This run uses the ASAP7 PDK with modified .lib files. The gates' delay, capacitance and power values were changed, so the results differ from those of the original ASAP7. The other PDK files (.lef, .gds, wire RC) are unchanged.

### src/rtl/keyboard_fifo_reader_pkg.sv
// Shared constants for the buffered keyboard reader.
// Optional feature macro: KEYBOARD_BREAK_FILTER_EN (see keyboard_fifo_reader.sv).
package keyboard_fifo_reader_pkg;

    localparam logic [5:0] READKEY = 6'b011111;

    typedef enum logic [1:0] {
        FN_POP    = 2'd0,
        FN_PEEK   = 2'd1,
        FN_STATUS = 2'd2,
        FN_CLEAR  = 2'd3
    } kbd_func_e;

    localparam int VALID_BIT = 31;
    localparam int OVF_BIT   = 31;

endpackage

### src/rtl/keyboard_fifo_reader_fifo.sv
// DEPTH-entry key event FIFO with push/pop/flush and occupancy count.
// Full/empty are derived from count; pointers wrap naturally.
module kbd_fifo #(
    parameter int DEPTH = 16,
    parameter int W     = 9,
    localparam int CNT_W = $clog2(DEPTH + 1)
) (
    input  logic             clk,
    input  logic             rst_n,
    input  logic             push,
    input  logic             pop,
    input  logic             flush,
    input  logic [W-1:0]     din,
    output logic [W-1:0]     head,
    output logic [CNT_W-1:0] count,
    output logic             empty,
    output logic             dropped
);
    localparam int PTR_W = $clog2(DEPTH);

    logic [W-1:0]     mem [DEPTH];
    logic [PTR_W-1:0] rd_ptr;
    logic [PTR_W-1:0] wr_ptr;
    logic             full;
    logic             pop_ok;
    logic             push_ok;

    assign full    = (count == CNT_W'(DEPTH));
    assign empty   = (count == '0);
    assign pop_ok  = pop && !empty && !flush;
    // A simultaneous pop frees a slot, so a push into a full FIFO still lands.
    assign push_ok = push && !flush && (!full || pop_ok);
    assign dropped = push && !flush && !push_ok;
    assign head    = mem[rd_ptr];

    always_ff @(posedge clk or negedge rst_n) begin
        if (!rst_n) begin
            rd_ptr <= '0;
            wr_ptr <= '0;
            count  <= '0;
        end else if (flush) begin
            rd_ptr <= '0;
            wr_ptr <= '0;
            count  <= '0;
        end else begin
            if (push_ok) wr_ptr <= wr_ptr + 1'b1;
            if (pop_ok)  rd_ptr <= rd_ptr + 1'b1;
            if (push_ok && !pop_ok) count <= count + 1'b1;
            else if (pop_ok && !push_ok) count <= count - 1'b1;
        end
    end

    always_ff @(posedge clk) begin
        if (push_ok) mem[wr_ptr] <= din;
    end

endmodule

### src/rtl/keyboard_fifo_reader.sv
// Buffered keyboard reader: READKEY pop/peek/status/clear with registered writeback.
// Define KEYBOARD_BREAK_FILTER_EN to drop release events before the FIFO.
module keyboard_fifo_reader
    import keyboard_fifo_reader_pkg::*;
#(
    parameter int DEPTH  = 16,
    parameter int CODE_W = 8,
    localparam int CNT_W = $clog2(DEPTH + 1)
) (
    input  logic              clk,
    input  logic              rst_n,
    input  logic [31:0]       inst,
    input  logic              key_push,
    input  logic              key_break,
    input  logic [CODE_W-1:0] keycode,
    output logic              enable,
    output logic              float,
    output logic [4:0]        addr,
    output logic [31:0]       data,
    output logic [CNT_W-1:0]  count,
    output logic              overflow
);
    logic            cmd;
    kbd_func_e       func;
    logic [4:0]      rt;
    logic            push_q;
    logic            pop;
    logic            clear;
    logic            empty;
    logic            dropped;
    logic [CODE_W:0] head;
    logic [CODE_W:0] head_q;
    logic [31:0]     rd_data;
    logic            unused;

    assign cmd   = (inst[31:26] == READKEY);
    assign func  = kbd_func_e'(inst[1:0]);
    assign rt    = inst[20:16];
    assign pop   = cmd && (func == FN_POP);
    assign clear = cmd && (func == FN_CLEAR);
    assign float = 1'b0;

`ifdef KEYBOARD_BREAK_FILTER_EN
    assign push_q = key_push && !key_break;
    assign head_q = {1'b0, head[CODE_W-1:0]};
    assign unused = ^{inst[25:21], inst[15:2], head[CODE_W]};
`else
    assign push_q = key_push;
    assign head_q = head;
    assign unused = ^{inst[25:21], inst[15:2]};
`endif

    kbd_fifo #(
        .DEPTH (DEPTH),
        .W     (CODE_W + 1)
    ) u_fifo (
        .clk     (clk),
        .rst_n   (rst_n),
        .push    (push_q),
        .pop     (pop),
        .flush   (clear),
        .din     ({key_break, keycode}),
        .head    (head),
        .count   (count),
        .empty   (empty),
        .dropped (dropped)
    );

    always_comb begin
        rd_data = '0;
        case (func)
            FN_POP, FN_PEEK: begin
                if (!empty) begin
                    rd_data[VALID_BIT] = 1'b1;
                    rd_data[CODE_W:0]  = head_q;
                end
            end
            FN_STATUS: begin
                rd_data[OVF_BIT]   = overflow;
                rd_data[CNT_W-1:0] = count;
            end
            default: rd_data = '0;
        endcase
    end

    always_ff @(posedge clk or negedge rst_n) begin
        if (!rst_n) begin
            overflow <= 1'b0;
        end else if (clear) begin
            overflow <= 1'b0;
        end else if (dropped) begin
            overflow <= 1'b1;
        end
    end

    always_ff @(posedge clk or negedge rst_n) begin
        if (!rst_n) begin
            enable <= 1'b0;
            addr   <= '0;
            data   <= '0;
        end else begin
            enable <= cmd;
            if (cmd) begin
                addr <= rt;
                data <= rd_data;
            end
        end
    end

endmodule

### config.mk
export PLATFORM = asap7
export DESIGN_NAME = keyboard_fifo_reader
export DESIGN_NICKNAME = d
export VERILOG_FILES = /design/src/rtl/keyboard_fifo_reader_pkg.sv /design/src/rtl/keyboard_fifo_reader_fifo.sv /design/src/rtl/keyboard_fifo_reader.sv
export SDC_FILE = /design/constraint.sdc
export NUM_CORES = 1
export LEC_CHECK = 0
export ABC_AREA = 1
export BUFFER_PORTS_ARGS = -buffer_cell BUFx2_ASAP7_75t_R
export CORE_MARGIN = 1
export CORE_UTILIZATION = 49
export CORNER = TC
export CTS_BUF_LIST = BUFx4_ASAP7_75t_R
export DETAILED_ROUTE_END_ITERATION = 12
export PLACE_DENSITY = 0.69
export SKIP_LAST_GASP = 1
export SYNTH_ARGS = -nofsm -noshare
export SYNTH_HDL_FRONTEND = slang
export SYNTH_SLANG_ARGS = --single-unit
export TC_NLDM_LIB_FILES = /design/modified/asap7sc7p5t_AO_RVT_TT_nldm_211120.lib /design/modified/asap7sc7p5t_INVBUF_RVT_TT_nldm_220122.lib /design/modified/asap7sc7p5t_OA_RVT_TT_nldm_211120.lib /design/modified/asap7sc7p5t_SIMPLE_RVT_TT_nldm_211120.lib /design/modified/asap7sc7p5t_SEQ_RVT_TT_nldm_220123.lib
### constraint.sdc
# times in ps, capacitances in fF
create_clock -name clk -period 295 [get_ports clk]
set_clock_uncertainty 10 [all_clocks]
set_input_delay 14.75 -clock clk [delete_from_list [all_inputs] [get_ports clk]]
set_output_delay 14.75 -clock clk [all_outputs]
set_load 10 [all_outputs]
### asap7_excerpts/config.mk
# Some lines of asap7/config.mk
# The design's config.mk overrides what is set with ?=.
export DONT_USE_CELLS          = *x1p*_ASAP7* *xp*_ASAP7*
export DONT_USE_CELLS          += SDF* ICG*
export PLACE_DENSITY ?= 0.60
export MIN_ROUTING_LAYER       ?= M2
export MIN_CLK_ROUTING_LAYER   ?= M4
export MAX_ROUTING_LAYER       ?= M7
### asap7_excerpts/tech.lef
# Some lines of asap7/lef/asap7_tech_1x_201209.lef
LAYER M2
  TYPE ROUTING ;
  DIRECTION HORIZONTAL ;
  WIDTH 0.018 ;
  PITCH 0.045 0.036 ;
END M2
LAYER M3
  TYPE ROUTING ;
  DIRECTION VERTICAL ;
  PITCH 0.036 ;
  WIDTH 0.018 ;
END M3
LAYER M4
  TYPE ROUTING ;
  DIRECTION HORIZONTAL ;
  PITCH 0.048 ;
  WIDTH 0.024 ;
END M4
LAYER M5
  TYPE ROUTING ;
  DIRECTION VERTICAL ;
  PITCH 0.048 ;
  WIDTH 0.024 ;
END M5
LAYER M6
  TYPE ROUTING ;
  DIRECTION HORIZONTAL ;
  PITCH 0.064 ;
  WIDTH 0.032 ;
END M6
LAYER M7
  TYPE ROUTING ;
  DIRECTION VERTICAL ;
  PITCH 0.064 ;
  WIDTH 0.032 ;
  TYPE ROUTING ;
  DIRECTION VERTICAL ;
END M7
# Some lines of asap7/lef/asap7sc7p5t_28_R_1x_220121a.lef
SITE asap7sc7p5t
  CLASS CORE ;
  SIZE 0.054 BY 0.270 ;
END asap7sc7p5t
### asap7_excerpts/setRC.tcl
# Some lines of asap7/setRC.tcl
# Resistance in kohm and capacitance in fF, per um of wire. Final timing uses extracted values instead.
set_layer_rc -layer M2 -resistance 4.62311E-02 -capacitance 1.84542E-01
set_layer_rc -layer M3 -resistance 3.63251E-02 -capacitance 1.53955E-01
set_layer_rc -layer M4 -resistance 2.03083E-02 -capacitance 1.89434E-01
set_layer_rc -layer M5 -resistance 1.93005E-02 -capacitance 1.71593E-01
set_layer_rc -layer M6 -resistance 1.18619E-02 -capacitance 1.76146E-01
set_layer_rc -layer M7 -resistance 1.25311E-02 -capacitance 1.47030E-01
set_wire_rc -signal -resistance 3.23151E-02 -capacitance 1.73323E-01
set_wire_rc -clock -resistance 5.13971E-02 -capacitance 1.44549E-01
### asap7_excerpts/modified/cells.lib
/* Modified .lib (not the original ASAP7 values) */
/* An excerpt, not the whole library; the values are the modified ones that the flow read. Cells:
   for some kinds of gate, the type with the most instances after synthesis of run 1. Some cells of
   the worst setup path after layout of run 1 are included. Delay tables are given for some arcs of
   that path, cut to the rows and columns near its slews and loads. Of an arc's conditions, only
   those that set its delay on the path are kept. Further tables are examples, with their first few
   index points only. Units and nominal conditions, the same in each file, are given once. Other
   cells, attributes and tables are omitted. */
/* /design/modified/asap7sc7p5t_AO_RVT_TT_nldm_211120.lib (modified) */
library (asap7sc7p5t_AO_RVT_TT_nldm_211120) {
  delay_model : table_lookup;
  capacitive_load_unit (1,ff);
  leakage_power_unit : "1pW";
  time_unit : "1ps";
  voltage_unit : "1V";
  nom_voltage : 0.7;
  lu_table_template (delay_template_7x7_x1) {
    variable_1 : input_net_transition;
    variable_2 : total_output_net_capacitance;
  }
  cell (AO21x1_ASAP7_75t_R) {
    area : 0.08748;
    leakage_power () {
      value : 266.933;
    }
    pin (Y) {
      direction : output;
      function : "(A1 * A2) + (B)";
      timing () {
        related_pin : "A1";
        timing_sense : positive_unate;
        timing_type : combinational;
        cell_rise (delay_template_7x7_x1) {
          index_1 ("5, 10");
          index_2 ("0.72, 1.44");
          values ( \
            "17.1651, 20.5341", \
            "18.3056, 21.6731" \
          );
        }
      }
    }
    pin (A1) {
      direction : input;
      capacitance : 0.745074;
    }
    pin (A2) {
      direction : input;
      capacitance : 0.763827;
    }
    pin (B) {
      direction : input;
      capacitance : 0.764788;
    }
  }
}
/* /design/modified/asap7sc7p5t_INVBUF_RVT_TT_nldm_220122.lib (modified) */
library (asap7sc7p5t_INVBUF_RVT_TT_nldm_211120) {
  lu_table_template (delay_template_7x7_x1) {
    variable_1 : input_net_transition;
    variable_2 : total_output_net_capacitance;
  }
  cell (BUFx2_ASAP7_75t_R) {
    area : 0.0729;
    leakage_power () {
      value : 290.587;
    }
    pin (Y) {
      direction : output;
      function : "A";
      timing () {
        related_pin : "A";
        timing_sense : positive_unate;
        timing_type : combinational;
        cell_rise (delay_template_7x7_x1) {
          index_1 ("5, 10");
          index_2 ("1.44, 2.88");
          values ( \
            "14.7396, 17.6254", \
            "16.2869, 19.112" \
          );
        }
      }
    }
    pin (A) {
      direction : input;
      capacitance : 0.737305;
    }
  }
  cell (INVx1_ASAP7_75t_R) {
    area : 0.04374;
    leakage_power () {
      value : 111.015;
    }
    pin (Y) {
      direction : output;
      function : "!A";
      timing () {
        related_pin : "A";
        timing_sense : negative_unate;
        timing_type : combinational;
        cell_rise (delay_template_7x7_x1) {
          index_1 ("5, 10, 20");
          index_2 ("0.72, 1.44");
          values ( \
            "4.3515, 6.19999", \
            "5.4806, 7.31802", \
            "7.30372, 9.61922" \
          );
        }
      }
    }
    pin (A) {
      direction : input;
      capacitance : 0.886497;
    }
  }
}
/* /design/modified/asap7sc7p5t_OA_RVT_TT_nldm_211120.lib (modified) */
library (asap7sc7p5t_OA_RVT_TT_nldm_211120) {
  lu_table_template (delay_template_7x7_x1) {
    variable_1 : input_net_transition;
    variable_2 : total_output_net_capacitance;
  }
  power_lut_template (power_template_7x7_x1) {
    variable_1 : input_transition_time;
    variable_2 : total_output_net_capacitance;
  }
  cell (OAI21x1_ASAP7_75t_R) {
    area : 0.11664;
    leakage_power () {
      value : 278.769;
    }
    pin (Y) {
      direction : output;
      function : "(!A1 * !A2) + (!B)";
      timing () {
        related_pin : "A2";
        timing_sense : negative_unate;
        timing_type : combinational;
        cell_fall (delay_template_7x7_x1) {
          index_1 ("5, 10, 20, 40");
          index_2 ("0.72, 1.44, 2.88");
          values ( \
            "6.98518, 8.82411, 12.4576", \
            "8.05233, 9.90695, 13.56", \
            "9.78481, 11.8783, 15.7101", \
            "12.3746, 14.9036, 19.3384" \
          );
        }
      }
      internal_power () {
        related_pin : "B";
        when : "(!A1 * A2)";
        rise_power (power_template_7x7_x1) {
          index_1 ("5, 10");
          index_2 ("0.72, 1.44, 2.88");
          values ( \
            "0.190409, 0.192454, 0.19574", \
            "0.184863, 0.188567, 0.189913" \
          );
        }
      }
    }
    pin (A1) {
      direction : input;
      capacitance : 1.29038;
    }
    pin (A2) {
      direction : input;
      capacitance : 1.1049;
    }
    pin (B) {
      direction : input;
      capacitance : 1.4508;
    }
  }
}
/* /design/modified/asap7sc7p5t_SIMPLE_RVT_TT_nldm_211120.lib (modified) */
library (asap7sc7p5t_SIMPLE_RVT_TT_nldm_211120) {
  lu_table_template (delay_template_7x7_x1) {
    variable_1 : input_net_transition;
    variable_2 : total_output_net_capacitance;
  }
  power_lut_template (power_template_7x7_x1) {
    variable_1 : input_transition_time;
    variable_2 : total_output_net_capacitance;
  }
  cell (AND3x1_ASAP7_75t_R) {
    area : 0.08748;
    leakage_power () {
      value : 127.965;
    }
    pin (Y) {
      direction : output;
      function : "(A * B * C)";
      timing () {
        related_pin : "A";
        timing_sense : positive_unate;
        timing_type : combinational;
        cell_rise (delay_template_7x7_x1) {
          index_1 ("5, 10, 20");
          index_2 ("0.72, 1.44, 2.88");
          values ( \
            "19.4938, 22.8602, 28.6172", \
            "20.6471, 24.0555, 29.7465", \
            "23.1979, 26.5084, 32.2554" \
          );
        }
      }
    }
    pin (A) {
      direction : input;
      capacitance : 0.884633;
    }
    pin (B) {
      direction : input;
      capacitance : 0.829523;
    }
    pin (C) {
      direction : input;
      capacitance : 0.828435;
    }
  }
  cell (FAx1_ASAP7_75t_R) {
    area : 0.20412;
    leakage_power () {
      value : 460.45;
    }
    pin (CON) {
      direction : output;
      function : "(!A * !B) + (!A * !CI) + (!B * !CI)";
      timing () {
        related_pin : "CI";
        timing_sense : negative_unate;
        timing_type : combinational;
        when : "(!A * B)";
        cell_rise (delay_template_7x7_x1) {
          index_1 ("20, 40, 80, 160");
          index_2 ("0.72, 1.44");
          values ( \
            "15.7014, 19.7083", \
            "20.0482, 24.1971", \
            "26.1398, 31.7289", \
            "34.5685, 41.8562" \
          );
        }
      }
    }
    pin (SN) {
      direction : output;
      function : "(A * B * !CI) + (A * !B * CI) + (!A * B * CI) + (!A * !B * !CI)";
    }
    pin (A) {
      direction : input;
      capacitance : 2.24716;
    }
    pin (B) {
      direction : input;
      capacitance : 2.45595;
    }
    pin (CI) {
      direction : input;
      capacitance : 1.83819;
    }
  }
  cell (NAND2x1_ASAP7_75t_R) {
    area : 0.08748;
    leakage_power () {
      value : 166.049;
    }
    pin (Y) {
      direction : output;
      function : "(!A) + (!B)";
      timing () {
        related_pin : "B";
        timing_sense : negative_unate;
        timing_type : combinational;
        cell_rise (delay_template_7x7_x1) {
          index_1 ("10, 20, 40");
          index_2 ("0.72, 1.44, 2.88, 5.76");
          values ( \
            "7.01178, 9.08633, 13.1392, 21.1086", \
            "9.1828, 11.5781, 15.6295, 23.5638", \
            "12.2654, 15.5335, 20.6215, 28.8532" \
          );
        }
      }
      internal_power () {
        related_pin : "B";
        rise_power (power_template_7x7_x1) {
          index_1 ("5, 10");
          index_2 ("0.72, 1.44, 2.88");
          values ( \
            "0.188078, 0.19556, 0.201619", \
            "0.180679, 0.186541, 0.193321" \
          );
        }
      }
    }
    pin (A) {
      direction : input;
      capacitance : 1.18822;
    }
    pin (B) {
      direction : input;
      capacitance : 1.1884;
    }
  }
  cell (NAND3x1_ASAP7_75t_R) {
    area : 0.16038;
    pin (Y) {
      direction : output;
      function : "(!A) + (!B) + (!C)";
      timing () {
        related_pin : "C";
        timing_sense : negative_unate;
        timing_type : combinational;
        cell_fall (delay_template_7x7_x1) {
          index_1 ("5, 10, 20");
          index_2 ("1.44, 2.88, 5.76");
          values ( \
            "7.60725, 10.3957, 15.9479", \
            "8.46388, 11.2608, 16.8204", \
            "9.76985, 12.674, 18.2417" \
          );
        }
      }
    }
    pin (A) {
      direction : input;
      capacitance : 1.5523;
    }
    pin (B) {
      direction : input;
      capacitance : 1.5124;
    }
    pin (C) {
      direction : input;
      capacitance : 1.4496;
    }
  }
  cell (NOR2x1_ASAP7_75t_R) {
    area : 0.08748;
    leakage_power () {
      value : 86.1659;
    }
    pin (Y) {
      direction : output;
      function : "(!A * !B)";
      timing () {
        related_pin : "A";
        timing_sense : negative_unate;
        timing_type : combinational;
        cell_rise (delay_template_7x7_x1) {
          index_1 ("5, 10, 20");
          index_2 ("0.72, 1.44");
          values ( \
            "7.31197, 9.52236", \
            "8.49657, 10.7244", \
            "10.3774, 12.8564" \
          );
        }
      }
    }
    pin (A) {
      direction : input;
      capacitance : 1.27173;
    }
    pin (B) {
      direction : input;
      capacitance : 1.29182;
    }
  }
  cell (OR3x1_ASAP7_75t_R) {
    area : 0.08748;
    leakage_power () {
      value : 150.155;
    }
    pin (Y) {
      direction : output;
      function : "(A) + (B) + (C)";
      timing () {
        related_pin : "B";
        timing_sense : positive_unate;
        timing_type : combinational;
        cell_rise (delay_template_7x7_x1) {
          index_1 ("10, 20, 40");
          index_2 ("0.72, 1.44, 2.88");
          values ( \
            "10.2722, 12.2975, 16.152", \
            "12.2736, 14.313, 18.1771", \
            "15.0135, 17.0733, 20.9729" \
          );
        }
      }
    }
    pin (A) {
      direction : input;
      capacitance : 0.68615;
    }
    pin (B) {
      direction : input;
      capacitance : 0.641552;
    }
    pin (C) {
      direction : input;
      capacitance : 0.641884;
    }
  }
  cell (TIEHIx1_ASAP7_75t_R) {
    area : 0.04374;
    leakage_power () {
      value : 1.63968;
    }
    pin (H) {
      direction : output;
      function : "1";
    }
  }
  cell (XNOR2x2_ASAP7_75t_R) {
    area : 0.16038;
    leakage_power () {
      value : 494.362;
    }
    pin (Y) {
      direction : output;
      function : "(A * B) + (!A * !B)";
      timing () {
        related_pin : "B";
        timing_sense : negative_unate;
        timing_type : combinational;
        when : "!A";
        cell_fall (delay_template_7x7_x1) {
          index_1 ("10, 20, 40, 80");
          index_2 ("1.44, 2.88");
          values ( \
            "35.6131, 39.2336", \
            "38.2382, 41.883", \
            "42.1618, 45.8018", \
            "47.7911, 51.4048" \
          );
        }
      }
    }
    pin (A) {
      direction : input;
      capacitance : 0.953202;
    }
    pin (B) {
      direction : input;
      capacitance : 0.921541;
    }
  }
}
/* /design/modified/asap7sc7p5t_SEQ_RVT_TT_nldm_220123.lib (modified) */
library (asap7sc7p5t_SEQ_RVT_TT_nldm_220123) {
  lu_table_template (delay_template_7x7) {
    variable_1 : input_net_transition;
    variable_2 : total_output_net_capacitance;
  }
  power_lut_template (passive_power_template_7x1) {
    variable_1 : input_transition_time;
  }
  cell (DFFASRHQNx1_ASAP7_75t_R) {
    area : 0.37908;
    pin (QN) {
      direction : output;
      function : "IQN";
      timing () {
        related_pin : "CLK";
        timing_sense : non_unate;
        timing_type : rising_edge;
        cell_fall (delay_template_7x7) {
          index_1 ("20, 40, 80");
          index_2 ("1.44, 2.88, 5.76");
          values ( \
            "39.1945, 44.8298, 53.1574", \
            "42.7068, 48.3438, 56.6738", \
            "47.8021, 53.4407, 61.773" \
          );
        }
      }
    }
    pin (CLK) {
      direction : input;
      capacitance : 0.467528;
    }
    pin (D) {
      direction : input;
      capacitance : 0.567296;
    }
    pin (RESETN) {
      direction : input;
      capacitance : 0.747188;
    }
    pin (SETN) {
      direction : input;
      capacitance : 1.09024;
    }
    ff (IQN,IQNN) {
      clear : "!SETN";
      clocked_on : "CLK";
      next_state : "!D";
      preset : "!RESETN";
    }
  }
  cell (DFFHQNx1_ASAP7_75t_R) {
    area : 0.2916;
    leakage_power () {
      value : 310.145;
    }
    pin (QN) {
      direction : output;
      function : "IQN";
    }
    pin (CLK) {
      direction : input;
      capacitance : 0.479483;
      internal_power () {
        when : "(!D * !QN)";
        fall_power (passive_power_template_7x1) {
          index_1 ("5, 10");
          values ( \
            "0.327087, 0.325131" \
          );
        }
      }
    }
    pin (D) {
      direction : input;
      capacitance : 0.56441;
    }
    ff (IQN,IQNN) {
      clocked_on : "CLK";
      next_state : "!D";
    }
  }
}
The following results are with the modified .lib, not the original.
After elaboration in Yosys (flattened, before gate mapping). Memory sizes are Yosys's and may differ from the RTL's. Index checks and enable logic that the tools add are counted.

RAM bits: 144. Memories: 1. Output and inout port bits: 45. Word-level logic and storage cells: 55. Register bits: 30. Bits of input ports: 44.

Memory list: u_fifo.mem (words 16, bits a word 9, rd ports 1, clocked after memory_dff 0, wr ports 1, line keyboard_fifo_reader_fifo.sv:21) `logic [W-1:0] mem [DEPTH];`.

$add $sub $neg: 4. Equal/unequal tests: 5. Muxes and demuxes: 16. Reductions and logical operators: 22.

Operator list (number): $mux 4 (5); $mux 5 (3); $pmux 5 s2 (1); $logic_and 1x1->1 (9); $mux 9 (1); $add 4x1->4 const B (2); $eq 6x5->1 const B (1); $reduce_bool 2->1 (3); $add 5x1->5 const B (1); $eq 5x5->1 const B (1); $logic_not 1->1 (5); $logic_not 5->1 (1); $mux 1 (5); $sub 5x1->5 const B (1); $eq 2x2->1 const B (2); $reduce_bool 3->1 (1); $eq 2x1->1 const B (1); $logic_not 2->1 (1); $pmux 1 s2 (1); $reduce_or 2->1 (1); $logic_or 1x1->1 (1).

Longest topological paths before layout. Gate-level depths: netlist of run 1.

Word-level depth: 11. Gate-level depth with buffers: 12. Depth with buffers taken out: 12.

Modules after synthesis. A second synthesis of run 1 with hierarchy kept.

Cell total of the unflattened synthesis: 971. Area, all modules: 126.467 µm².

By module, submodules not included: kbd_fifo (seq. area each 46.918 µm², area an instance 107.586 µm², times used 1, cells an instance 820); keyboard_fifo_reader (seq. area each 6.444 µm², area an instance 18.881 µm², times used 1, cells an instance 151).

Worst setup path before layout of run 1. No wires, ideal clock.

Kind: reg2reg. From: register u_fifo.count[4]. To: register u_fifo.count[3]. Cell stages (with the launch flop): 11. Period minus slack after synthesis: 302.5 ps. Path slack: -7.5 ps. Required time: 279.6 ps. Path buffers: 0. Data arrival time: 287.1 ps. Setup time: 5.4 ps. Path through: DFFASRHQNx1 -> INVx1 -> OR3x1 -> NAND3x1 -> NAND3x1 -> FAx1 -> FAx1 -> XNOR2x2 -> OR4x1 -> NAND3x1 -> OAI21x1.

Word-level cells in the longest chain between the ends: 9. Elaborated cells on any way between the ends: 15. Those cells by class: eq/ne (1); mux (2); reduce/logical (12).

Ends and longest elaborated chain: start: declaration (line keyboard_fifo_reader_fifo.sv:15) `output logic [CNT_W-1:0] count,`; start signal: assignment (line keyboard_fifo_reader_fifo.sv:48) `if (push_ok && !pop_ok) count <= count + 1'b1;`; start signal: assignment (line keyboard_fifo_reader_fifo.sv:49) `else if (pop_ok && !push_ok) count <= count - 1'b1;`; $logic_not 5->1 (line keyboard_fifo_reader_fifo.sv:29) `assign empty = (count == '0);`; $logic_not 1->1 (line keyboard_fifo_reader_fifo.sv:30) `assign pop_ok = pop && !empty && !flush;`; $logic_and 1x1->1 (2 in a row) (line keyboard_fifo_reader_fifo.sv:30); $logic_or 1x1->1 (line keyboard_fifo_reader_fifo.sv:32) `assign push_ok = push && !flush && (!full || pop_ok);`; $logic_and 1x1->1 (line keyboard_fifo_reader_fifo.sv:32); $logic_and 1x1->1 or $logic_not 1->1 (tied branches) (line keyboard_fifo_reader_fifo.sv:48, keyboard_fifo_reader_fifo.sv:49); $mux 5 or $logic_and 1x1->1 (tied branches) (line keyboard_fifo_reader_fifo.sv:48, keyboard_fifo_reader_fifo.sv:49); $mux 5 or $reduce_bool 3->1 (tied branches).

Parallel ways exist; a longest one is shown, timed or not. A chain may end at the register's enable or synchronous reset.

Worst setup path in the final report of run 1.
From: register u_fifo.count[1]. To: register u_fifo.count[3].

Word-level cells in the longest chain between the ends: 9. Elaborated cells on any way between the ends: 18. Those cells by class: add/sub (2); eq/ne (1); mux (3); reduce/logical (12).

Ends and longest elaborated chain: branches (longest 9 deep; another with $sub 5x1->5).

Parallel ways; which one is timed is not known. The select of a mux whose other input is x is not followed.

Use of the excerpt's cells after synthesis of run 1.
Cells by type: NAND2x1 (number 236, area 20.645 µm²); INVx1 (number 180, area 7.873 µm²); DFFHQNx1 (number 144, area 41.990 µm²); OAI21x1 (number 112, area 13.064 µm²); OR3x1 (number 111, area 9.710 µm²); BUFx2 (number 73, area 5.322 µm²); AO21x1 (number 32, area 2.799 µm²); DFFASRHQNx1 (number 30, area 11.372 µm²); AND3x1 (number 26, area 2.274 µm²); NOR2x1 (number 26, area 2.274 µm²); NAND3x1 (number 14, area 2.245 µm²); FAx1 (number 2, area 0.408 µm²); XNOR2x2 (number 1, area 0.160 µm²); TIEHIx1 (number 1, area 0.044 µm²); types not in the excerpt (22) (number 170, area 21.258 µm²); total (number 1158, area 141.441 µm²).

Worst setup path after layout of run 1, arc by arc. Loads are pin plus wire capacitance. Wire resistance can move a delay away from a plain table lookup.

Kind: reg2reg. Launch clock arrival: 71.9 ps.

Arcs: DFFASRHQNx1 (pins CLK->QN, edge in and out rise->fall, input wire delay 0.0 ps, slew at the input 26.0 ps, output load 3.56 fF, cell delay 47.7 ps); NAND2x1 (pins B->Y, edge in and out fall->rise, input wire delay 0.2 ps, slew at the input 27.2 ps, output load 2.70 fF, cell delay 16.7 ps); OR3x1 (pins B->Y, edge in and out rise->rise, input wire delay 0.3 ps, slew at the input 22.1 ps, output load 2.38 fF, cell delay 17.1 ps); NAND3x1 (pins C->Y, edge in and out rise->fall, input wire delay 0.1 ps, slew at the input 16.3 ps, output load 3.53 fF, cell delay 13.1 ps); NAND3x1 (pins C->Y, edge in and out fall->rise, input wire delay 0.7 ps, slew at the input 20.5 ps, output load 5.62 fF, cell delay 27.2 ps); FAx1 (pins CI->CON, edge in and out rise->fall, input wire delay 0.5 ps, slew at the input 43.5 ps, output load 3.51 fF, cell delay 29.1 ps); FAx1 (pins CI->CON, edge in and out fall->rise, input wire delay 0.2 ps, slew at the input 40.5 ps, output load 1.07 fF, cell delay 22.1 ps); XNOR2x2 (pins B->Y, edge in and out rise->fall, input wire delay 0.1 ps, slew at the input 30.0 ps, output load 2.03 fF, cell delay 41.6 ps); OR4x1 (pins D->Y, edge in and out fall->fall, input wire delay 0.2 ps, slew at the input 14.2 ps, output load 1.53 fF, cell delay 28.3 ps); NAND3x1 (pins B->Y, edge in and out fall->rise, input wire delay 0.1 ps, slew at the input 13.2 ps, output load 1.33 fF, cell delay 12.2 ps); OAI21x1 (pins A2->Y, edge in and out rise->fall, input wire delay 0.2 ps, slew at the input 19.5 ps, output load 0.62 fF, cell delay 9.4 ps).

Data arrival time: 339.1 ps. Required time: 350.5 ps. Path slack: 11.5 ps.

The following results are with the modified .lib, not the original.
==> results of run 1 <==
==> repair_timing <==
| action | CTS | global route |
|---|---|---|
| gates resized for setup | 0 | 0 |
| endpoints found under the hold margin | 194 | 0 |
| hold buffers | 68 | 0 |
| setup endpoints to repair | 0 | 0 |
==> worst min-delay path, cell delays in order <==
cell	delay (ps)
BUFx2	18
NOR2x2	10
NAND3x1	10
BUFx3	19
AO32x1	24
==> path summary, 6_finish.rpt <==
path / startpoint / end / cells after the start
setup / recovery: u_fifo.count[1] / u_fifo.count[3] / 10
hold / removal: inst[1] / overflow / 5
setup reg to reg: u_fifo.count[1] / u_fifo.count[3] / 10
hold reg to reg: u_fifo.mem[13][4] / u_fifo.mem[13][4] / 3
max in group asynchronous: rst_n / u_fifo.wr_ptr[0] / 5
min in group asynchronous: rst_n / addr[3] / 5
==> synthesized netlist by cell type <==
master	count	share of area
DFFHQNx1	144	0.30
NOR2x2	1	0.0010
AND3x1	26	0.016
NOR3x1	2	0.0023
AOI21x1	3	0.0025
OR4x1	2	0.0014
INVx3	1	0.00052
BUFx12f	16	0.030
XNOR2x2	1	0.0011
DFFASRHQNx1	30	0.080
TIELOx1	1	0.00031
NAND3x1	14	0.016
AO22x1	6	0.0056
AND2x2	1	0.00062
OR3x1	111	0.069
NOR2x1	26	0.016
AOI221x1	1	0.0014
OA211x2	30	0.025
BUFx2	73	0.038
OAI22x1	2	0.0021
XOR2x2	1	0.0011
NAND2x1	236	0.15
OR3x2	8	0.0058
BUFx6f	4	0.0041
OR2x2	1	0.00062
FAx1	2	0.0029
AO21x1	32	0.020
OR4x2	1	0.00082
OAI21x1	112	0.092
BUFx3	2	0.0012
AO32x1	1	0.00082
TIEHIx1	1	0.00031
INVx1	180	0.056
OA21x2	77	0.056
NAND2x2	3	0.0031
BUFx4f	6	0.0049
==> flip-flops by register name (all words and copies together), names as in the netlist <==
register	count
overflow	1
addr	5
u_fifo.count	5
u_fifo.rd_ptr	4
u_fifo.wr_ptr	4
enable	1
u_fifo.mem	144
data	10
==> logic make-up after synthesis <==
family / count (synthesis) / share of synthesized area
other: 2 / 0.000618
DFF: 174 / 0.377
buffers and inverters: 282 / 0.134
AOI/OAI and AO/OA: 264 / 0.205
adders and majority gates: 2 / 0.00289
xor gates and xnor gates: 2 / 0.00227
and+or+nand+nor: 432 / 0.278
==> final cells by class <==
class                      count  area, um^2
clock inverter                13        1.01
fill                        1540         134
tie                           53        2.32
tap                          124        3.62
sequential                   174        53.4
multi-input combinational    700        69.1
timing repair buffer         140        11.1
inverter                     181        7.96
clock buffer                  19        1.94
==> metrics by stage <==
stage | util | worst slack [ps] | total power, W | hold slack (ps) | instances
after global placement | 0.502 | 18.4 | 0.00257 | 29.6 | 1304
after floorplan | - | 7.36 | 0.00246 | -8.37 | 1209
after CTS | 0.530 | 12.4 | 0.00298 | 1.51 | 1404
after detailed placement | 0.502 | 15.1 | 0.00259 | 29.8 | 1304
after global routing | 0.530 | 3.85 | 0.00310 | 1.11 | 1404
final | 0.530 | 11.5 | 0.00297 | 3.88 | 1404
==> power by group through the flow <==
stage                     combinational, W  clock (W)  sequential, W
after detailed placement           0.00160          0       0.000988
after global placement             0.00159          0       0.000985
after floorplan                    0.00150          0       0.000966
after global routing               0.00172   0.000389       0.000991
after CTS                          0.00164   0.000371       0.000972
final                              0.00163   0.000366       0.000971
==> per-layer routing <==
metal,GRT usage,vias to the layer above,share of wire
M5,0.0194,0,0.018
M4,0.0187,55,0.081
M2,0.224,5376,0.41
M6,0,0,0
M1,-,3835,-
M7,0,-,0
M3,0.184,458,0.49
==> results_dict.tcl, run 1 <==
set metrics [dict create \
    grt_start_max_net_pins 73 \
    combPwrFrac 0.550 \
    start_kind "flop" \
    ys_types 36 \
    cts_root_buf "BUFx4" \
    p_clk_frac 0.123 \
    dr_wl_m3_mm 1.31 \
    tightest_slew_ps 135 \
    core-area_um2 284 \
    fin_area_um2 150 \
    finalWorstPathRequiredPeriod_ps 284 \
    initial_core_util 0.498 \
    ant_nets 0 \
    grt_pass1_vias 8587 \
    fin_nets 1313 \
    status "finished clean" \
    intPower_w 0.00130 \
    portBuffers 46 \
    cts.clk_slew.worst_paths_ps 26 \
    drt_iter0_drc 148 \
    io_pins 89 \
    crit_chain "NAND2x1 -> OR3x1 -> NAND3x1 -> NAND3x1 -> FAx1 -> FAx1 -> XNOR2x2 -> OR4x1 -> NAND3x1 -> OAI21x1" \
    cp-end-kind "flop" \
    synth_area_per_cell_um2 0.122 \
    clkLatencyLatePin_ps 73 \
    cp.required_ps 351 \
    synth_warnings 1 \
    critical_path_class "reg2reg" \
    netlist_area_um2 141 \
    swShare 0.562 \
    remaining_drc_errors 0 \
    maxCapViolations 0 \
    cts_setup_buffers 0 \
    critPathTopFamily "simple AND/OR/NAND/NOR gates" \
    grt_overflow 0 \
    rsz0062_at_grt "false" \
    fin_crit_sh 0.961 \
    critical_path.max_fanout 4 \
    m4_length_um 216 \
    setup_viol 0 \
    wl_mm 2.67 \
    slowest_stage "DFFASRHQNx1" \
    ys_seq_elements 174 \
    max-slew-margin-rel 0.579 \
    p_seq_frac 0.327 \
    crit_arrival_ps 339 \
    hpwlAfterDp_mm 1.71 \
    fmax_mhz 3530 \
    firstDrtPassIters 3 \
    critical_path_buf_inv_count 0 \
    n_antenna_cell 0 \
    gp_congestion 0.551 \
    wl_per_cell_um 1.90 \
    cts_buffers 17 \
    die_h_um 19.0 \
    worstHoldPathType "in2reg" \
    final_cell_mix "236 x NAND2x1, 180 x INVx1, 144 x DFFHQNx1" \
    switchingPower_w 0.00167 \
    final.setup.tns_ps 0 \
    syn_inst 1158 \
    die-area_um2 361 \
    cp_slowest_stage_delay_ps 48 \
    die_w_um 19.0 \
    r2r_slack_ps 11 \
    drv_slew 0 \
    layout-drive-gt1-share 0.232 \
    layout_commonest_cell "NAND2x1" \
    path_common_cell "NAND3x1" \
    seq_area_frac_synth 0.377 \
    rows 62 \
    placed_area_um2 142 \
    grt_pass1_wl_mm 4.30 \
    ir_drop_mv 6.31 \
    tritoncts "done" \
    wl_m2_mm 1.09 \
    power_density_nw_per_um2 19800 \
    p_leak_nw 195 \
    cts.sinks 174 \
    htree_levels 4 \
    num_vias 9724 \
    final-hold-violation-count 0 \
    area_growth_syn_to_layout_pct 6.28 \
    track_usage 0.0917 \
    ctsLongestPathBuffers 2 \
    via_per_inst 6.93 \
]
Note: power is estimated with default switching activity, not from simulation.
==> inputs of run 2 (changes only) <==
--- a/config.mk
+++ b/config.mk
@@ -8,11 +8,11 @@
 export ABC_AREA = 1
 export BUFFER_PORTS_ARGS = -buffer_cell BUFx2_ASAP7_75t_R
 export CORE_MARGIN = 1
-export CORE_UTILIZATION = 49
+export CORE_UTILIZATION = 60
 export CORNER = TC
 export CTS_BUF_LIST = BUFx4_ASAP7_75t_R
 export DETAILED_ROUTE_END_ITERATION = 12
-export PLACE_DENSITY = 0.69
+export PLACE_DENSITY = 0.82
 export SKIP_LAST_GASP = 1
 export SYNTH_ARGS = -nofsm -noshare
 export SYNTH_HDL_FRONTEND = slang
The following results are with the modified .lib, not the original.
==> results_dict.tcl, run 2 (same netlist as run 1, synthesis figures left out) <==
set metrics [dict create \
    hpwlAfterDp_mm 1.66 \
    maxCapViolations 0 \
    drt_iter0_drc 181 \
    p_seq_frac 0.320 \
    rows 56 \
    top_register "u_fifo.mem" \
    n_antenna_cell 0 \
    die_w_um 17.4 \
    max-slew-margin-rel 0.559 \
    clkLatencyLatePin_ps 75 \
    fillers 1196 \
    grt_pass1_vias 8765 \
    path_common_cell "NAND3x1" \
    combPwrFrac 0.541 \
    final_cell_mix "236 x NAND2x1, 179 x INVx1, 144 x DFFHQNx1" \
    final-hold-violation-count 0 \
    start_kind "flop" \
    slowest_stage "DFFASRHQNx1" \
    finalWorstPathRequiredPeriod_ps 285 \
    layout-drive-gt1-share 0.235 \
    layout_commonest_cell "NAND2x1" \
    largest_reg_flops 144 \
    core-area_um2 231 \
    tritoncts "done" \
    fin_area_um2 152 \
    ant_nets 0 \
    drv_slew 0 \
    cts_setup_buffers 0 \
    fin_nets 1316 \
    tightest_slew_ps 141 \
    critPathTopFamily "simple AND/OR/NAND/NOR gates" \
    grt_start_max_net_pins 73 \
    cts.sinks 174 \
    track_usage 0.109 \
    cp_slowest_stage_delay_ps 57 \
    die_h_um 17.4 \
    htree_levels 4 \
    remaining_drc_errors 0 \
    crit_arrival_ps 344 \
    intPower_w 0.00130 \
    status "finished clean" \
    grt_pass1_wl_mm 4.29 \
    cts_root_buf "BUFx4" \
    setup_viol 0 \
    io_pins 89 \
    cts.clk_slew.worst_paths_ps 31 \
    gp_congestion 0.585 \
    die-area_um2 301 \
    wl_mm 2.64 \
    firstDrtPassIters 4 \
    fin_crit_sh 0.966 \
    num_vias 9636 \
    top_regs "u_fifo.mem x144, data x10" \
    worstHoldPathType "in2async" \
    critical_path.max_fanout 4 \
    dr_wl_m3_mm 1.37 \
    critical_path_class "reg2reg" \
    grt_overflow 0 \
    switchingPower_w 0.00173 \
    portBuffers 46 \
    placed_area_um2 142 \
    p_leak_nw 197 \
    via_per_inst 6.91 \
    m4_length_um 264 \
    p_clk_frac 0.139 \
    area_growth_syn_to_layout_pct 7.21 \
    initial_core_util 0.612 \
    cp.required_ps 354 \
    fmax_mhz 3510 \
    power_density_nw_per_um2 20000 \
    cts_buffers 17 \
    crit_chain "INVx2 -> OR3x1 -> NAND3x1 -> NAND3x1 -> FAx1 -> FAx1 -> XNOR2x2 -> OR4x1 -> NAND3x1 -> OAI21x1" \
    ir_drop_mv 7.43 \
    critical_path_buf_inv_count 1 \
    cp-end-kind "flop" \
    r2r_slack_ps 10 \
    rsz0062_at_grt "false" \
    wl_m2_um 962 \
    final.setup.tns_ps 0 \
    wl_per_cell_um 1.89 \
    swShare 0.570 \
    ctsLongestPathBuffers 2 \
]
[run 2: routing by layer]
metal / part of all wire / global-route usage
M2: 0.36 / 0.258
M3: 0.52 / 0.229
M4: 0.10 / 0.0241
M5: 0.016 / 0.0179
M6: 0 / 0
M7: 0 / 0
[run 2: metrics by stage]
| stage | total power, W | cells | utilization | hold slack [ps] | worst slack (ps) |
|---|---|---|---|---|---|
| after CTS | 0.00303 | 1395 | 0.656 | 2.93 | 13.1 |
| after global routing | 0.00316 | 1395 | 0.656 | 7.03 | 4.34 |
| after detailed placement | 0.00258 | 1291 | 0.614 | 29.7 | 6.69 |
| after global placement | 0.00256 | 1291 | 0.614 | 29.4 | 12.1 |
| after floorplan | 0.00246 | 1209 | - | -8.37 | 7.36 |
| final | 0.00303 | 1395 | 0.656 | 7.32 | 9.96 |
[run 2: cell type report]
type	instances	area, um^2	share of cell area
tie	53	2.32	0.0153
multi-input combinational	700	69.1	0.455
clock inverter	15	2.67	0.0176
inverter	181	7.96	0.0525
clock buffer	17	1.74	0.0114
tap	112	3.27	0.0215
timing repair buffer	143	11.3	0.0742
sequential	174	53.4	0.352
[run 2: path summary, 6_finish.rpt]
check | cells after the start | end | startpoint
hold / removal | 5 | addr[4] | rst_n
setup / recovery | 10 | u_fifo.count[3] | u_fifo.count[4]
hold reg to reg | 3 | u_fifo.mem[9][1] | u_fifo.mem[9][1]
max in group asynchronous | 5 | data[1] | rst_n
min in group clk | 6 | u_fifo.mem[13][1] | keycode[1]
setup reg to reg | 10 | u_fifo.count[3] | u_fifo.count[4]
[run 2: what timing repair did]
action	CTS	global route
hold buffers	72	0
hold endpoints to repair	196	0
gates resized for setup	0	0
[run 2: power groups by stage]
stage / combinational, W / sequential [W] / clock, W
after global placement: 0.00158 / 0.000983 / 0
final: 0.00164 / 0.000970 / 0.000421
after CTS: 0.00164 / 0.000970 / 0.000422
after detailed placement: 0.00160 / 0.000987 / 0
after global routing: 0.00173 / 0.000990 / 0.000441
after floorplan: 0.00150 / 0.000966 / 0
[run 2: worst reg2reg max path, stage by stage (launching register included)]
cell,delay [ps]
DFFASRHQNx1,57
INVx2,13
OR3x1,16
NAND3x1,14
NAND3x1,28
FAx1,30
FAx1,22
XNOR2x2,42
OR4x1,29
NAND3x1,13
OAI21x1,10
==> inputs of run 3 (changes only) <==
--- a/config.mk
+++ b/config.mk
@@ -8,11 +8,11 @@
 export ABC_AREA = 1
 export BUFFER_PORTS_ARGS = -buffer_cell BUFx2_ASAP7_75t_R
 export CORE_MARGIN = 1
-export CORE_UTILIZATION = 60
+export CORE_UTILIZATION = 56
 export CORNER = TC
 export CTS_BUF_LIST = BUFx4_ASAP7_75t_R
 export DETAILED_ROUTE_END_ITERATION = 12
-export PLACE_DENSITY = 0.82
+export PLACE_DENSITY = 0.8
 export SKIP_LAST_GASP = 1
 export SYNTH_ARGS = -nofsm -noshare
 export SYNTH_HDL_FRONTEND = slang
==> constraint.sdc (replaced) <==
# times in ps, capacitances in fF
create_clock -name clk -period 260 [get_ports clk]
set_clock_uncertainty 10 [all_clocks]
set_input_delay 13 -clock clk [delete_from_list [all_inputs] [get_ports clk]]
set_output_delay 13 -clock clk [all_outputs]
set_load 10 [all_outputs]
The following results are with the modified .lib, not the original.
==> results_dict.tcl, run 3 (same netlist as run 1, synthesis figures left out) <==
set metrics [dict create \
    finalNonFillerCells 1417 \
    drt_iter0_drc 195 \
    firstDrtPassIters 4 \
    dr_wl_m3_mm 1.37 \
    portBuffers 46 \
    layout-drive-gt1-share 0.245 \
    critical_path.max_fanout 3 \
    grt_overflow 0 \
    layout_commonest_cell "NAND2x1" \
    critical_path_class "reg2reg" \
    htree_levels 4 \
    status "finished, violations left" \
    maxCapViolations 0 \
    ctsLongestPathBuffers 2 \
    finalPower_w 0.00345 \
    start_kind "flop" \
    die-area_um2 320 \
    dp_slack_ps -4.31 \
    violations "negative setup slack" \
    hpwlAfterDp_mm 1.74 \
    grt_pass1_wl_mm 4.29 \
    track_usage 0.101 \
    num_vias 9736 \
    wl_mm 2.63 \
    reg2reg_depth 10 \
    via_per_inst 6.87 \
    clkLatencyLatePin_ps 73 \
    initial_core_util 0.571 \
    io_pins 89 \
    regToRegEndpoint "u_fifo.count[3]" \
    ant_nets 0 \
    placed_cells_incl_taps 1321 \
    hold_path_depth 6 \
    r2r_start "u_fifo.count[2]" \
    tritoncts "done" \
    tightest_slew_ps 129 \
    fin_crit_sh 1.02 \
    path_common_cell "NAND3x1" \
    m4_length_um 242 \
    top_regs "u_fifo.mem x144, data x10" \
    largest_reg_flops 144 \
    finalWorstPathRequiredPeriod_ps 265 \
    grt_start_max_net_pins 37 \
    rows 58 \
    rsz0062_at_grt "true" \
    n_antenna_cell 0 \
    die_h_um 17.9 \
    cts.clk_slew.worst_paths_ps 29 \
    setup_viol 2 \
    slowest_stage "DFFASRHQNx1" \
    fin_ws_ps -5.23 \
    final-hold-violation-count 0 \
    fin_nets 1334 \
    die_w_um 17.9 \
    core-area_um2 248 \
    cts.sinks 174 \
    top_register "u_fifo.mem" \
    remaining_drc_errors 0 \
    wl_per_cell_um 1.85 \
    ir_drop_mv 9.76 \
    max-slew-margin-rel 0.597 \
    area_growth_syn_to_layout_pct 9.03 \
    crit_chain "NAND2x1 -> OR3x1 -> NAND3x1 -> NAND3x1 -> FAx1 -> FAx1 -> XNOR2x2 -> OR4x1 -> NAND3x1 -> OAI21x1" \
    power_density_nw_per_um2 22400 \
    drv_slew 0 \
    p_leak_nw 206 \
    cts_buffers 17 \
    cp_slowest_stage_delay_ps 44 \
    gp_congestion 0.585 \
    r2r_slack_ps -5 \
    fmax_mhz 3770 \
    cts_root_buf "BUFx4" \
    wl_m2_um 972 \
    grt_pass1_vias 8963 \
    worstHoldPathType "in2reg" \
    hp-start "inst[1]" \
    final.setup.tns_ps -6.25 \
    crit_arrival_ps 322 \
    cp-end-kind "flop" \
    holdPathEnd "data[1]" \
    fillers 1223 \
    cp.required_ps 316 \
    final_cell_mix "236 x NAND2x1, 179 x INVx1, 144 x DFFHQNx1" \
]
==> run 3: cell types whose count changed in the layout (fill, tap and decap cells not counted), moves of 2 or more <==
cell          delta
BUFx3           +18
BUFx2           -11
BUFx6f          +11
INVx6            -4
INVx3            +3
CKINVDCx5p33     +2
INVx4            +2
==> run 3: worst max path at each step <==
stage / startpoint / end / slack [ps] / cells after the start
final: u_fifo.count[2] / u_fifo.count[3] / -5 / 10
after global routing: u_fifo.count[2] / u_fifo.count[3] / -13 / 10
after CTS: u_fifo.count[2] / u_fifo.count[3] / -2 / 10
after detailed placement: inst[31] / u_fifo.count[3] / -4 / 13
after global placement: inst[31] / u_fifo.count[3] / -2 / 13
after floorplan: u_fifo.count[4] / u_fifo.count[3] / -21 / 10
==> run 3: metal layers <==
layer,global-route usage,part of all wire
M7,0,0
M6,0,0
M5,0.0185,0.017
M4,0.0239,0.092
M3,0.216,0.52
M2,0.234,0.37
==> run 3: power breakdown <==
group          switching [W]  internal, W
Clock               0.000360     0.000100
Combinational        0.00130     0.000591
Sequential          0.000293     0.000808
Total                0.00195      0.00150
==> run 3: repair_timing <==
action                     in CTS  in global routing
setup endpoints to repair       1                  5
setup buffers                   0                  3
hold endpoints to repair      186                  0
gates resized for setup         0                  1
pin swaps                       0                  4
gates cloned                    0                  0
hold buffers                   61                  0
==> run 3: metrics by stage <==
| stage | utilization | hold slack, ps | cell area (um^2) |
|---|---|---|---|
| floorplan | - | -10.1 | 144 |
| global placement | 0.585 | 29.5 | 145 |
| detailed placement | 0.585 | 29.6 | 145 |
| CTS | 0.621 | 1.14 | 154 |
| global route | 0.622 | 2.18 | 154 |
| finish | 0.622 | 4.87 | 154 |
==> run 3: area by class of cell <==
type | instances | area, um^2 | share of cell area
multi-input cells | 700 | 69.1 | 0.448
flip-flops and latches | 174 | 53.4 | 0.346
repair buffers | 161 | 13.6 | 0.0884
inverters | 181 | 7.98 | 0.0517
well taps | 116 | 3.38 | 0.0219
clock inverters | 15 | 2.71 | 0.0176
tie cells | 53 | 2.32 | 0.0150
clock buffers | 17 | 1.74 | 0.0113
==> run 3: worst max-delay path, delay by kind of cell (launching register included) <==
family          cells  cell delay (ps)
simple gates        6              106
fa+ha+maj           2               45
flops               1               44
xor+xnor            1               42
compound gates      1                9
